$ cat config.mk
export PLATFORM = ihp-sg13g2
export DESIGN_NAME = traffic_request_unit
export DESIGN_NICKNAME = d
export VERILOG_FILES = /design/src/rtl/traffic_request_unit.sv
export SDC_FILE = /design/constraint.sdc
export NUM_CORES = 1
export LEC_CHECK = 0
export CAP_MARGIN = 25
export CORE_MARGIN = 22
export CORE_UTILIZATION = 63
export CTS_BUF_LIST = sg13g2_buf_8
export DETAILED_ROUTE_END_ITERATION = 10
export DONT_BUFFER_PORTS = 1
export PLACE_DENSITY = 0.89
export SYNTH_ARGS = -nofsm -noshare
export SYNTH_HDL_FRONTEND = slang
export SYNTH_SLANG_ARGS = --single-unit
$ cat constraint.sdc
create_clock -name CLK -period 1.16 [get_ports CLK]
set_input_delay 0.232 -clock CLK [delete_from_list [all_inputs] [get_ports CLK]]
set_output_delay 0.232 -clock CLK [all_outputs]
set_load 0.01 [all_outputs]
$ cat src/rtl/traffic_request_unit.sv
// Per-approach sensor debounce, request latch, serve-clear and starvation flag for the intersection controller.
// Latency: request rises DEBOUNCE-1 edges after the first high sample edge; clear on the edge green is sampled.
// No backpressure: outputs are decoded from registered state only. Optional conflict checker: TRC_CONFLICT_EN.
module traffic_request_unit #(
    parameter int DEBOUNCE = 2,
    parameter int MAX_WAIT = 15
) (
    input  logic       CLK,
    input  logic       RST,
    input  logic [3:0] sensor,
    input  logic [2:0] ns_light,
    input  logic [2:0] ew_light,
    input  logic [2:0] sw_ne_light,
    input  logic [2:0] wn_es_light,
    output logic       ns_traffic,
    output logic       ew_traffic,
    output logic       sw_ne_traffic,
    output logic       wn_es_traffic,
    output logic [3:0] starve,
    output logic       conflict
);

    localparam int DCW = $clog2(DEBOUNCE + 1);
    localparam int AW  = $clog2(MAX_WAIT + 1);

    localparam logic [2:0] LIGHT_RED    = 3'b100;
    localparam logic [2:0] LIGHT_YELLOW = 3'b010;
    localparam logic [2:0] LIGHT_GREEN  = 3'b001;

    typedef enum logic [1:0] {
        S_IDLE,
        S_DEBOUNCE,
        S_PENDING,
        S_SERVED
    } state_t;

    state_t         state_q [4];
    state_t         state_d [4];
    logic [DCW-1:0] deb_q   [4];
    logic [DCW-1:0] deb_d   [4];
    logic [AW-1:0]  age_q   [4];
    logic [AW-1:0]  age_d   [4];

    logic [2:0] light [4];
    logic [3:0] green;

    assign light[0] = ns_light;
    assign light[1] = ew_light;
    assign light[2] = sw_ne_light;
    assign light[3] = wn_es_light;

    // Green decode per approach, shared by the FSMs and the conflict checker
    always_comb begin
        green = '0;
        for (int i = 0; i < 4; i++) begin
            green[i] = (light[i] == LIGHT_GREEN);
        end
    end

    // Next-state logic for the four independent approach FSMs
    always_comb begin
        for (int i = 0; i < 4; i++) begin
            state_d[i] = state_q[i];
            deb_d[i]   = deb_q[i];
            age_d[i]   = age_q[i];
            case (state_q[i])
                S_IDLE: begin
                    if (sensor[i]) begin
                        if (DEBOUNCE == 1) begin
                            state_d[i] = S_PENDING;
                            deb_d[i]   = '0;
                            age_d[i]   = '0;
                        end else begin
                            state_d[i] = S_DEBOUNCE;
                            deb_d[i]   = DCW'(1);
                        end
                    end
                end
                S_DEBOUNCE: begin
                    // Green is deliberately ignored here; clearance waits for PENDING
                    if (!sensor[i]) begin
                        state_d[i] = S_IDLE;
                        deb_d[i]   = '0;
                    end else if (deb_q[i] + DCW'(1) == DCW'(DEBOUNCE)) begin
                        state_d[i] = S_PENDING;
                        deb_d[i]   = '0;
                        age_d[i]   = '0;
                    end else begin
                        deb_d[i] = deb_q[i] + DCW'(1);
                    end
                end
                S_PENDING: begin
                    // Green wins over ageing on the same edge
                    if (green[i]) begin
                        state_d[i] = S_SERVED;
                        age_d[i]   = '0;
                    end else if (age_q[i] != AW'(MAX_WAIT)) begin
                        age_d[i] = age_q[i] + AW'(1);
                    end
                end
                S_SERVED: begin
                    // Sensor ignored until the green ends, so a waiting car re-arms afterwards
                    if (!green[i]) begin
                        state_d[i] = S_IDLE;
                        deb_d[i]   = '0;
                    end
                end
                default: begin
                    state_d[i] = S_IDLE;
                    deb_d[i]   = '0;
                    age_d[i]   = '0;
                end
            endcase
        end
    end

    // State and counter registers, cleared asynchronously
    always_ff @(posedge CLK or posedge RST) begin
        if (RST) begin
            for (int i = 0; i < 4; i++) begin
                state_q[i] <= S_IDLE;
                deb_q[i]   <= '0;
                age_q[i]   <= '0;
            end
        end else begin
            for (int i = 0; i < 4; i++) begin
                state_q[i] <= state_d[i];
                deb_q[i]   <= deb_d[i];
                age_q[i]   <= age_d[i];
            end
        end
    end

    // Requests and starve flags decode straight from registered state and age
    always_comb begin
        starve = '0;
        for (int i = 0; i < 4; i++) begin
            starve[i] = (state_q[i] == S_PENDING) && (age_q[i] == AW'(MAX_WAIT));
        end
    end

    assign ns_traffic    = (state_q[0] == S_PENDING);
    assign ew_traffic    = (state_q[1] == S_PENDING);
    assign sw_ne_traffic = (state_q[2] == S_PENDING);
    assign wn_es_traffic = (state_q[3] == S_PENDING);

`ifdef TRC_CONFLICT_EN
    logic conflict_q;
    logic conflict_d;
    logic illegal;

    // Illegal when any light is not exactly one-hot or more than one approach is green
    always_comb begin
        illegal = ((green & (green - 4'd1)) != 4'd0);
        for (int i = 0; i < 4; i++) begin
            if ((light[i] != LIGHT_RED) && (light[i] != LIGHT_YELLOW) &&
                (light[i] != LIGHT_GREEN)) begin
                illegal = 1'b1;
            end
        end
        conflict_d = conflict_q | illegal;
    end

    // Sticky conflict flag, only reset clears it
    always_ff @(posedge CLK or posedge RST) begin
        if (RST) begin
            conflict_q <= 1'b0;
        end else begin
            conflict_q <= conflict_d;
        end
    end

    assign conflict = conflict_q;
`else
    assign conflict = 1'b0;
`endif

endmodule

Yosys cells after proc, flatten, opt, wreduce, memory -nomap -nowiden --
Cells that the tools add are included.
Operators by class: $add $sub $neg 8, equality and inequality tests 56, mux-type cells 56, reductions and logical operators 28
Operator list (count):
- 4-bit 2-to-1 mux | 16
- 2-bit 2-to-1 mux | 28
- 2-bit inequality test, second input constant | 16
- 2-bit one-hot mux with 4 select lines | 4
- 4-bit one-hot mux with 2 select lines | 4
- 4-bit AND reduction | 8
- 2-bit equality test, second input constant | 12
- 2-bit one-hot mux with 3 select lines | 4
- 4-bit by 1-bit adder with 4-bit output, second input constant | 4
- 4-bit equality test, second input constant | 4
- 4-bit inequality test, second input constant | 4
- 3-bit by 1-bit equality test with 1-bit output, second input constant | 4
- 3-bit by 1-bit inequality test with 1-bit output, second input constant | 4
- 3-bit inequality test, second input constant | 4
- 3-bit AND reduction | 4
- 3-bit nonzero test | 4
- 2-bit by 1-bit adder with 2-bit output, second input constant | 4
- 2-bit by 1-bit equality test with 1-bit output, second input constant | 4
- 2-bit logical NOT | 4
- 2-bit by 1-bit inequality test with 1-bit output, second input constant | 4
- 2-bit nonzero test | 4
- 1-bit logical AND | 4
Storage, ports and cells: flip-flop bits (word level) 32, output and inout port bits 9

Depth between registers and ports, before layout --
Gate-level depths: netlist of run 1.
depth after elaboration 5, mapped depth 4

Worst setup path after synthesis of run 1 --
No wires, ideal clock.
kind reg2out, start register age_q[8] (netlist name), end output starve[1], arrival time 529 ps, setup slack 399 ps, stages on the path, launching flop included 4, buffers on the path 0, path through dfrbpq_1 -> nand3_1 -> or2_1 -> nor2_1
On the way: word-level cells in the longest chain between the ends 2
Ends and longest elaborated chain:
- start, declared | RTL line 41 | logic [AW-1:0] age_q [4];
- start signal, assigned by index | RTL line 129 | age_q[i] <= age_d[i];
- 4-bit equality test | RTL line 138 | starve[i] = (state_q[i] == S_PENDING) && (age_q[i] == AW'(MAX_WAIT));
- 1-bit logical AND | RTL line 138
- end, declared | RTL line 19 | output logic [3:0] starve,
Every way passes these cells.

Final worst setup path of run 1 --
start register age_q[0] (netlist name), end output starve[3]
Same word-level chain as after synthesis.

==> results of run 1 <==
==> where the power goes <==
part	switching, mW	internal [mW]
sequential	0.211	1.98
combinational	0.456	0.303
clock	0.286	0.567
total	0.953	2.85
==> layout make-up <==
class	count	area (um^2)	share of cell area, %
Clock buffer	9	212	6.43
Inverter	30	163	4.95
Multi-Input combinational cell	137	1310	39.6
Sequential cell	32	1570	47.5
Tie cell	1	7.26	0.220
Timing Repair Buffer	6	43.5	1.32
==> cells by family after synthesis <==
kind of cell	count (synthesis)	share of synthesized area, %
simple gates	80	23.5
flops	32	51.4
compound gates	57	19.3
buf+inv	31	5.59
other cells	1	0.238
==> critical path: stages, from the launching register on <==
cell	delay, ns
dfrbpq_1	0.22
nand3_1	0.16
or2_1	0.16
nor2_1	0.12
==> stage by stage <==
step,setup slack [ns],cells,cell area [um^2]
floorplan,0.166,201,3050
finish,0.112,215,3300
detailed placement,0.285,206,3090
global placement,0.352,206,3090
global route,0.0468,215,3300
CTS,0.0996,215,3300
==> Yosys cell counts <==
master / n / share of area, %
buf_1: 1 / 0.24
dfrbpq_1: 32 / 51
inv_1: 30 / 5.4
nand3b_1: 1 / 0.42
a21oi_1: 20 / 5.9
or2_1: 10 / 3.0
and2_1: 4 / 1.2
nand2_1: 18 / 4.3
nor3_2: 3 / 1.6
nand3_1: 10 / 3.0
nor2_1: 16 / 3.8
a21oi_2: 3 / 1.4
nor3_1: 5 / 1.5
a21o_1: 6 / 2.5
tielo: 1 / 0.24
a22oi_1: 6 / 2.1
nand4_1: 1 / 0.36
nand2b_1: 7 / 2.1
o21ai_1: 18 / 5.4
nand2b_2: 5 / 2.4
a221oi_1: 4 / 1.9
==> flip-flops by register name (all words and copies together), names as in the netlist <==
| signal | flops |
|---|---|
| age_q | 16 |
| deb_q | 8 |
| state_q | 8 |
==> worst paths after layout <==
| kind | startpoint | to |
|---|---|---|
| worst min register to register | deb_q[1]$_DFFE_PP0P_ | deb_q[1]$_DFFE_PP0P_ |
| worst max-delay path | age_q[0]$_DFFE_PP0P_ | starve[3] |
| max in group asynchronous | RST | deb_q[6]$_DFFE_PP0P_ |
| worst max register to register | state_q[1]$_DFFE_PP0P_ | age_q[0]$_DFFE_PP0P_ |
| min in group asynchronous | RST | age_q[9]$_DFFE_PP0P_ |
| worst min-delay path | sensor[0] | state_q[6]$_DFFE_PP0P_ |
==> routing by layer <==
| metal | GRT usage, % | routed length [um] |
|---|---|---|
| Metal3 | 7.73 | 1920 |
| Metal2 | 17.6 | 3010 |
| Metal4 | 0.384 | 289 |
| Metal5 | 0 | 0 |
==> out/metrics.yaml, run 1 <==
status:
  status: "finished, final reports clean"
floorplan:
  die_y_um: 114
  num_io_pins: 27
  core.rowCount: 18
  core-area_um2: 4700
  tapCellCount: 0
  die-area_um2: 12900
  initial_core_util_pct: 64.9
  dieWidth_um: 114
sta:
  finalCriticalPeriod_ns: 1.05
  whs_ns: 0.215
  period_share_pct: 90.3
  rsz0062_at_grt: "no"
  drv_fanout: 0
  final_max_slew_viol_count: 0
  hold_violations: 0
  worstMarginPinSlew_ns: 0.227
  relSlewSlack_pct: 90.9
  tns_ns: 0
  max_freq_mhz: 954
  setup_violations: 0
  fin_skew_ns: 0.00126
logic_synthesis:
  synth-seq-cells: 32
  syn_area_um2: 3050
  synthCells: 201
  syn_avg_cell_area_um2: 15.2
  synth_nets: 219
  ys_seq_area_share_pct: 51.4
  synthDistinctLibCells: 21
  yosysWarnings: 1
final_layout:
  final_cell_mix: "dfrbpq_1 (32), inv_1 (30), a21oi_1 (20)"
  syn_to_final_growth_pct: 8.14
  antenna_cells: 0
  final_util_pct: 70.2
  nets: 235
  drive_above_1_share_pct: 9.30
  fill_cells: 202
  final_common_cell: "dfrbpq_1"
power_and_ir_drop:
  ir_drop_uv: 11900
  p_leak_nw: 110
  power.density_nw_per_um2: 1150
  p_total_mw: 3.80
placed_design:
  portBuffers: 0
  hpwlAfterDp_um: 4170
  gp_congestion: 0.480
clock_network:
  cts_setup_buffers: 0
  cts_buffers: 9
  numClockSinks: 32
  htree_levels: 3
  clock_latency_ns: 0.16
  hold_buffers: 0
  clk_path_buf_depth: 2
  cts_tree: "done"
  cts_resized: 0
  cts-root-buf: "buf_8"
  cts.clk_slew.worst_paths_ns: 0.02
drt:
  wirelength_um: 5220
  vias: 1458
  drtAntennaViolNets: 0
  post_drt_wl_per_cell_um: 24.3
  drtIter0Drc: 97
  drc_errors: 0
  drtPass1Iterations: 4
  viasPerCell: 6.78
setup_path:
  critPathKind: "reg -> out"
  r2r_cells: 4
  cp-end-kind: "primary output"
  cp.required_ns: 0.93
  r2r_slack_ns: 0.24
  cp_data_arrival_time_ns: 0.82
  cp_max_fo: 5
  critPathLaunchType: "flip-flop"
min_path:
  min_path_type: "in -> reg"
  holdPathStages: 2
run:
  maxCapViolations: 0
grt:
  grt_pass1_vias: 1419
  grt_pass1_wl_um: 8610
  grt_start_max_net_pins: 9
  antenna_found_initial: 0
  grt.total_usage_pct: 6.08
  overflow: 0
(Power assumes the default switching activity.)
==> run 2: changes to the inputs <==
Settings changed: CORE_MARGIN 22 to unset, GPL_ROUTABILITY_DRIVEN set to 0.
==> run 2 against run 1 <==
- setup slack got worse by 0.0068 ns
- maximum frequency fell by 0.64%
- critical path depth did not move
- sequential share of layout area rose by 0.10 points
- non-clock buffer count fell by 1
- die area fell by 15%
- total power barely moved
- first-iteration DRC count fell by 18%
- sequential power barely moved
- global-route usage rose by 1.0 points
- count of clock-buffer cells in the layout did not move
- largest cell class unchanged
- highest routed layer unchanged
==> out/metrics.yaml, run 2 (synthesized netlist as in run 1, its figures left out) <==
power_and_ir_drop:
  p_total_mw: 3.80  # about the same
  power.density_nw_per_um2: 1150  # +0.18%
  ir_drop_uv: 6480  # -46%
  p_leak_nw: 110  # -0.46%
sta:
  tns_ns: 0  # unchanged
  rsz0062_at_grt: "no"
  max_freq_mhz: 948  # -0.64%
  hold_violations: 0  # unchanged
  drv_fanout: 0  # unchanged
  relSlewSlack_pct: 91.1  # +0.16 points
  worstMarginPinSlew_ns: 0.223  # -0.00409 ns
  finalCriticalPeriod_ns: 1.05  # +0.00676 ns
  final_max_slew_viol_count: 0  # unchanged
  setup_violations: 0  # unchanged
  fin_skew_ns: 0.00206  # +0.000796 ns
  period_share_pct: 90.9  # +0.58 points
grt:
  grt_pass1_wl_um: 8290  # -3.8%
  overflow: 0  # unchanged
  grt_pass1_vias: 1368  # -3.6%
  grt_start_max_net_pins: 9  # unchanged
  antenna_found_initial: 0  # unchanged
  grt.total_usage_pct: 7.08  # +1.0 points
setup_path:
  slowest_stage: "dfrbpq_1"
  critPathLaunchType: "flip-flop"
  critPathKind: "reg -> out"
  regToRegStartpoint: "state_q[3]$_DFFE_PP0P_"
  cpPeakStageDelay_ns: 0.23  # about the same
  cp_max_fo: 6  # +1
  cp-end-kind: "primary output"
  cp_data_arrival_time_ns: 0.82  # about the same
  cp-endpoint: "starve[2]"
  rr_endpoint: "age_q[5]$_DFFE_PP0P_"
  r2r_cells: 4  # unchanged
  cp-startpoint: "age_q[4]$_DFFE_PP0P_"
  r2r_slack_ns: 0.31  # +0.07 ns
  cp.required_ns: 0.93  # about the same
  cp_cell_sequence: "nand3_1 -> or2_1 -> nor2_1"
placed_design:
  portBuffers: 0  # unchanged
  dp_cells: 205  # -0.49%
  hpwlAfterDp_um: 3890  # -6.7%
  place_area_um2: 3080  # -0.24%
drt:
  drtIter0Drc: 80  # -18%
  drtAntennaViolNets: 0  # unchanged
  viasPerCell: 6.80  # +0.33%
  wirelength_um: 5030  # -3.8%
  post_drt_wl_per_cell_um: 23.5  # -3.3%
  drc_errors: 0  # unchanged
  vias: 1456  # -0.14%
  drtPass1Iterations: 4  # unchanged
clock_network:
  cts_setup_buffers: 0  # unchanged
  cts_tree: "done"
  hold_buffers: 0  # unchanged
  cts_resized: 0  # unchanged
  cts.clk_slew.worst_paths_ns: 0.03  # about the same
  cts_buffers: 9  # unchanged
  cts-root-buf: "buf_8"
  htree_levels: 3  # unchanged
  numClockSinks: 32  # unchanged
  clock_latency_ns: 0.17  # about the same
  clk_path_buf_depth: 2  # unchanged
floorplan:
  die_y_um: 105  # -7.9%
  core.rowCount: 18  # unchanged
  dieWidth_um: 105  # -7.9%
  core-area_um2: 4700  # unchanged
  die-area_um2: 10900  # -15%
  tapCellCount: 0  # unchanged
  initial_core_util_pct: 64.9  # unchanged
  num_io_pins: 27  # unchanged
final_layout:
  antenna_cells: 0  # unchanged
  drive_above_1_share_pct: 9.35  # +0.043 points
  postLayoutCellArea_um2: 3290  # -0.22%
  syn_to_final_growth_pct: 7.91
  final_cell_mix: "dfrbpq_1 (32), inv_1 (30), a21oi_1 (20)"
  final_common_cell: "dfrbpq_1"
  fill_cells: 208  # +3.0%
  reg_top3: "age_q: 16 flops, deb_q: 8 flops, state_q: 8 flops"
  layout.cells.non_filler: 214  # -0.47%
  nets: 234  # -0.43%
  max_flop_register: "age_q"
  largest_register_ff_count: 16  # unchanged
min_path:
  min_path_type: "in -> reg"
status:
  status: "finished, final reports clean"
run:
  maxCapViolations: 0  # unchanged
-- run 2: changes by cell type in the layout (fill, tap and decap cells not counted) --
| cell | before | now |
|---|---|---|
| buf_1 | 6 | 5 |
-- run 2: through the flow --
stage / hold WS (ns) / setup WS (ns) / utilization [%]
2_1_floorplan: 0.253 / 0.166 / -
3_3_place_gp: 0.271 / 0.351 / 65.5
3_5_place_dp: 0.278 / 0.292 / 65.5
4_1_cts: 0.205 / 0.0948 / 70.0
5_1_grt: 0.209 / 0.0212 / 70.0
6_report: 0.213 / 0.105 / 70.0
-- run 2: power breakdown --
part / switching (mW) / internal, mW
clock network: 0.290 / 0.567
logic: 0.448 / 0.302
registers: 0.215 / 1.98
total: 0.952 / 2.85
-- run 2: critical path: cells and delay by family (launching register included) --
family	cells	cell delay, ns
simple gates	3	0.42
flops	1	0.23
-- run 2: final cells by class --
class	instances	area [um^2]	share of cell area (%)
timing repair buffer	5	36.3	1.10
tie	1	7.26	0.220
inverter	30	163	4.96
clock buffer	9	212	6.45
sequential	32	1570	47.6
multi-input combinational	137	1310	39.7
-- run 2: layer usage --
layer   track usage [%]  wire (um)  vias to the layer above
Metal1                -          -                      728
Metal2             19.7       2940                      682
Metal3             9.80       1920                       46
Metal4            0.181        163                        0
Metal5                0          0                        -
-- run 2: worst min path at each step --
stage                               from                      to  slack (ns)  cells after the start
floorplan           deb_q[1]$_DFFE_PP0P_    deb_q[1]$_DFFE_PP0P_        0.25                      2
global placement    deb_q[1]$_DFFE_PP0P_    deb_q[1]$_DFFE_PP0P_        0.27                      2
detailed placement  deb_q[1]$_DFFE_PP0P_    deb_q[1]$_DFFE_PP0P_        0.28                      2
CTS                            sensor[1]  state_q[4]$_DFFE_PP0P_        0.21                      2
global route                   sensor[2]    deb_q[2]$_DFFE_PP0P_        0.21                      2
finish                         sensor[1]  state_q[4]$_DFFE_PP0P_        0.21                      2
==> run 3: changes to the inputs <==
Settings changed: CORE_UTILIZATION 63 to 50, PLACE_DENSITY 0.89 to 0.74.
==> run 3 against run 2 <==
- sequential share of layout area increased by 0.11 points
- non-clock buffer count decreased by 1
- first-iteration DRC count increased by 50%
- combinational power decreased by 5.5%
- final cell count decreased by 0.47%
- maximum frequency increased by 4.5%
- final area decreased by 0.22%
- total power decreased by 1.8%
- die area increased by 17%
- critical endpoint unchanged
- clock power decreased by 1%
==> out/metrics.yaml, run 3 (synthesized netlist as in run 1, its figures left out) <==
status:
  status: "finished, final reports clean"
floorplan:
  die-area_um2: 12800  # +17%
  dieWidth_um: 113  # +8.2%
  initial_core_util_pct: 51.9  # -13 points
  core-area_um2: 5880  # +25%
  num_io_pins: 27  # unchanged
  die_y_um: 113  # +8.2%
  core.rowCount: 20  # +2
  tapCellCount: 0  # unchanged
clock_network:
  cts_setup_buffers: 0  # unchanged
  cts_resized: 0  # unchanged
  cts_buffers: 9  # unchanged
  cts.clk_slew.worst_paths_ns: 0.02  # about the same
  hold_buffers: 0  # unchanged
  clock_latency_ns: 0.17  # about the same
  cts_tree: "done"
  htree_levels: 3  # unchanged
  cts-root-buf: "buf_8"
  numClockSinks: 32  # unchanged
  clk_path_buf_depth: 2  # unchanged
sta:
  worstMarginPinSlew_ns: 0.221  # -0.00265 ns
  hold_violations: 0  # unchanged
  finalCriticalPeriod_ns: 1.01  # -0.0456 ns
  period_share_pct: 87.0  # -3.9 points
  tns_ns: 0  # unchanged
  max_freq_mhz: 991  # +4.5%
  relSlewSlack_pct: 91.2  # +0.11 points
  fin_skew_ns: 0.00132  # -0.000737 ns
  rsz0062_at_grt: "no"
  setup_violations: 0  # unchanged
  final_max_slew_viol_count: 0  # unchanged
  drv_fanout: 0  # unchanged
drt:
  post_drt_wl_per_cell_um: 19.6  # -17%
  drtPass1Iterations: 4  # unchanged
  drtIter0Drc: 120  # +50%
  metal2_length_um: 2230  # -24%
  viasPerCell: 6.12  # -10%
  drtAntennaViolNets: 0  # unchanged
  wl_metal3_um: 1900  # -1.4%
  routed.top_layer: "Metal4"
  wirelength_um: 4180  # -17%
  vias: 1304  # -10%
  dr_wl_metal4_um: 52  # -68%
  drc_errors: 0  # unchanged
power_and_ir_drop:
  p_leak_nw: 178  # +62%
  ir_drop_uv: 7160  # +10%
  p_total_mw: 3.73  # -1.8%
  power.density_nw_per_um2: 1140  # -1.5%
setup_path:
  cp-end-kind: "primary output"
  critPathKind: "reg -> out"
  cp.required_ns: 0.93  # about the same
  critPathLaunchType: "flip-flop"
  cp_max_fo: 6  # unchanged
  r2r_cells: 4  # unchanged
  cp_data_arrival_time_ns: 0.78  # -0.04 ns
final_layout:
  largest_register_ff_count: 16  # unchanged
  drive_above_1_share_pct: 9.39  # +0.044 points
  final_common_cell: "dfrbpq_1"
  max_flop_register: "age_q"
  fill_cells: 325  # +56%
  reg_top3: "age_q: 16 flops, deb_q: 8 flops, state_q: 8 flops"
  antenna_cells: 0  # unchanged
  syn_to_final_growth_pct: 7.67
  postLayoutCellArea_um2: 3290  # -0.22%
  nets: 233  # -0.43%
  final_cell_mix: "dfrbpq_1 (32), inv_1 (30), a21oi_1 (20)"
grt:
  grt_pass1_wl_um: 7080  # -15%
  antenna_found_initial: 0  # unchanged
  grt_start_max_net_pins: 9  # unchanged
  grt.total_usage_pct: 5.12  # -2.0 points
  grt_pass1_vias: 1367  # -0.073%
  overflow: 0  # unchanged
min_path:
  holdPathStages: 2  # unchanged
  min_path_type: "in -> reg"
placed_design:
  place_area_um2: 3070  # -0.24%
  hpwlAfterDp_um: 3250  # -16%
  portBuffers: 0  # unchanged
run:
  maxCapViolations: 0  # unchanged
[run 3: final timing paths]
path | startpoint | to | slack, ns
worst max-delay path | age_q[4]$_DFFE_PP0P_ | starve[2] | 0.15
max in group asynchronous | RST | age_q[4]$_DFFE_PP0P_ | 0.52
min in group asynchronous | RST | age_q[8]$_DFFE_PP0P_ | 0.35
worst max register to register | state_q[4]$_DFFE_PP0P_ | age_q[10]$_DFFE_PP0P_ | 0.34
worst min register to register | deb_q[1]$_DFFE_PP0P_ | deb_q[1]$_DFFE_PP0P_ | 0.27
worst min-delay path | sensor[1] | state_q[4]$_DFFE_PP0P_ | 0.20
[run 3: area by class of cell]
| cell class | instances | area, um^2 | share of cell area [%] |
|---|---|---|---|
| clock buffer | 9 | 212 | 6.46 |
| multi-input combinational | 137 | 1310 | 39.8 |
| tie | 1 | 7.26 | 0.221 |
| inverter | 30 | 163 | 4.97 |
| sequential | 32 | 1570 | 47.7 |
| timing repair buffer | 4 | 29.0 | 0.883 |
[run 3: power breakdown]
part | internal, mW | switching [mW]
clock network | 0.567 | 0.281
logic | 0.302 | 0.407
registers | 1.98 | 0.199
total | 2.85 | 0.887
[run 3: metal layers]
metal	vias up	track usage, %
Metal3	14	8.23
Metal4	0	0
Metal2	565	12.8
Metal1	725	-
Metal5	-	0
[run 3: worst max-delay path, cell delays in order (launching register included)]
cell and delay (ns):
dfrbpq_1 0.22, nand3_1 0.14, or2_1 0.14, nor2_1 0.11
[run 3: through the flow]
step                setup slack, ns  instances  util (%)  hold slack [ns]
floorplan                     0.166        201         -            0.253
global placement              0.333        204      52.3            0.270
detailed placement            0.320        204      52.3            0.269
CTS                           0.137        213      55.9            0.192
global route                 0.0675        213      55.9            0.196
finish                        0.151        213      55.9            0.200
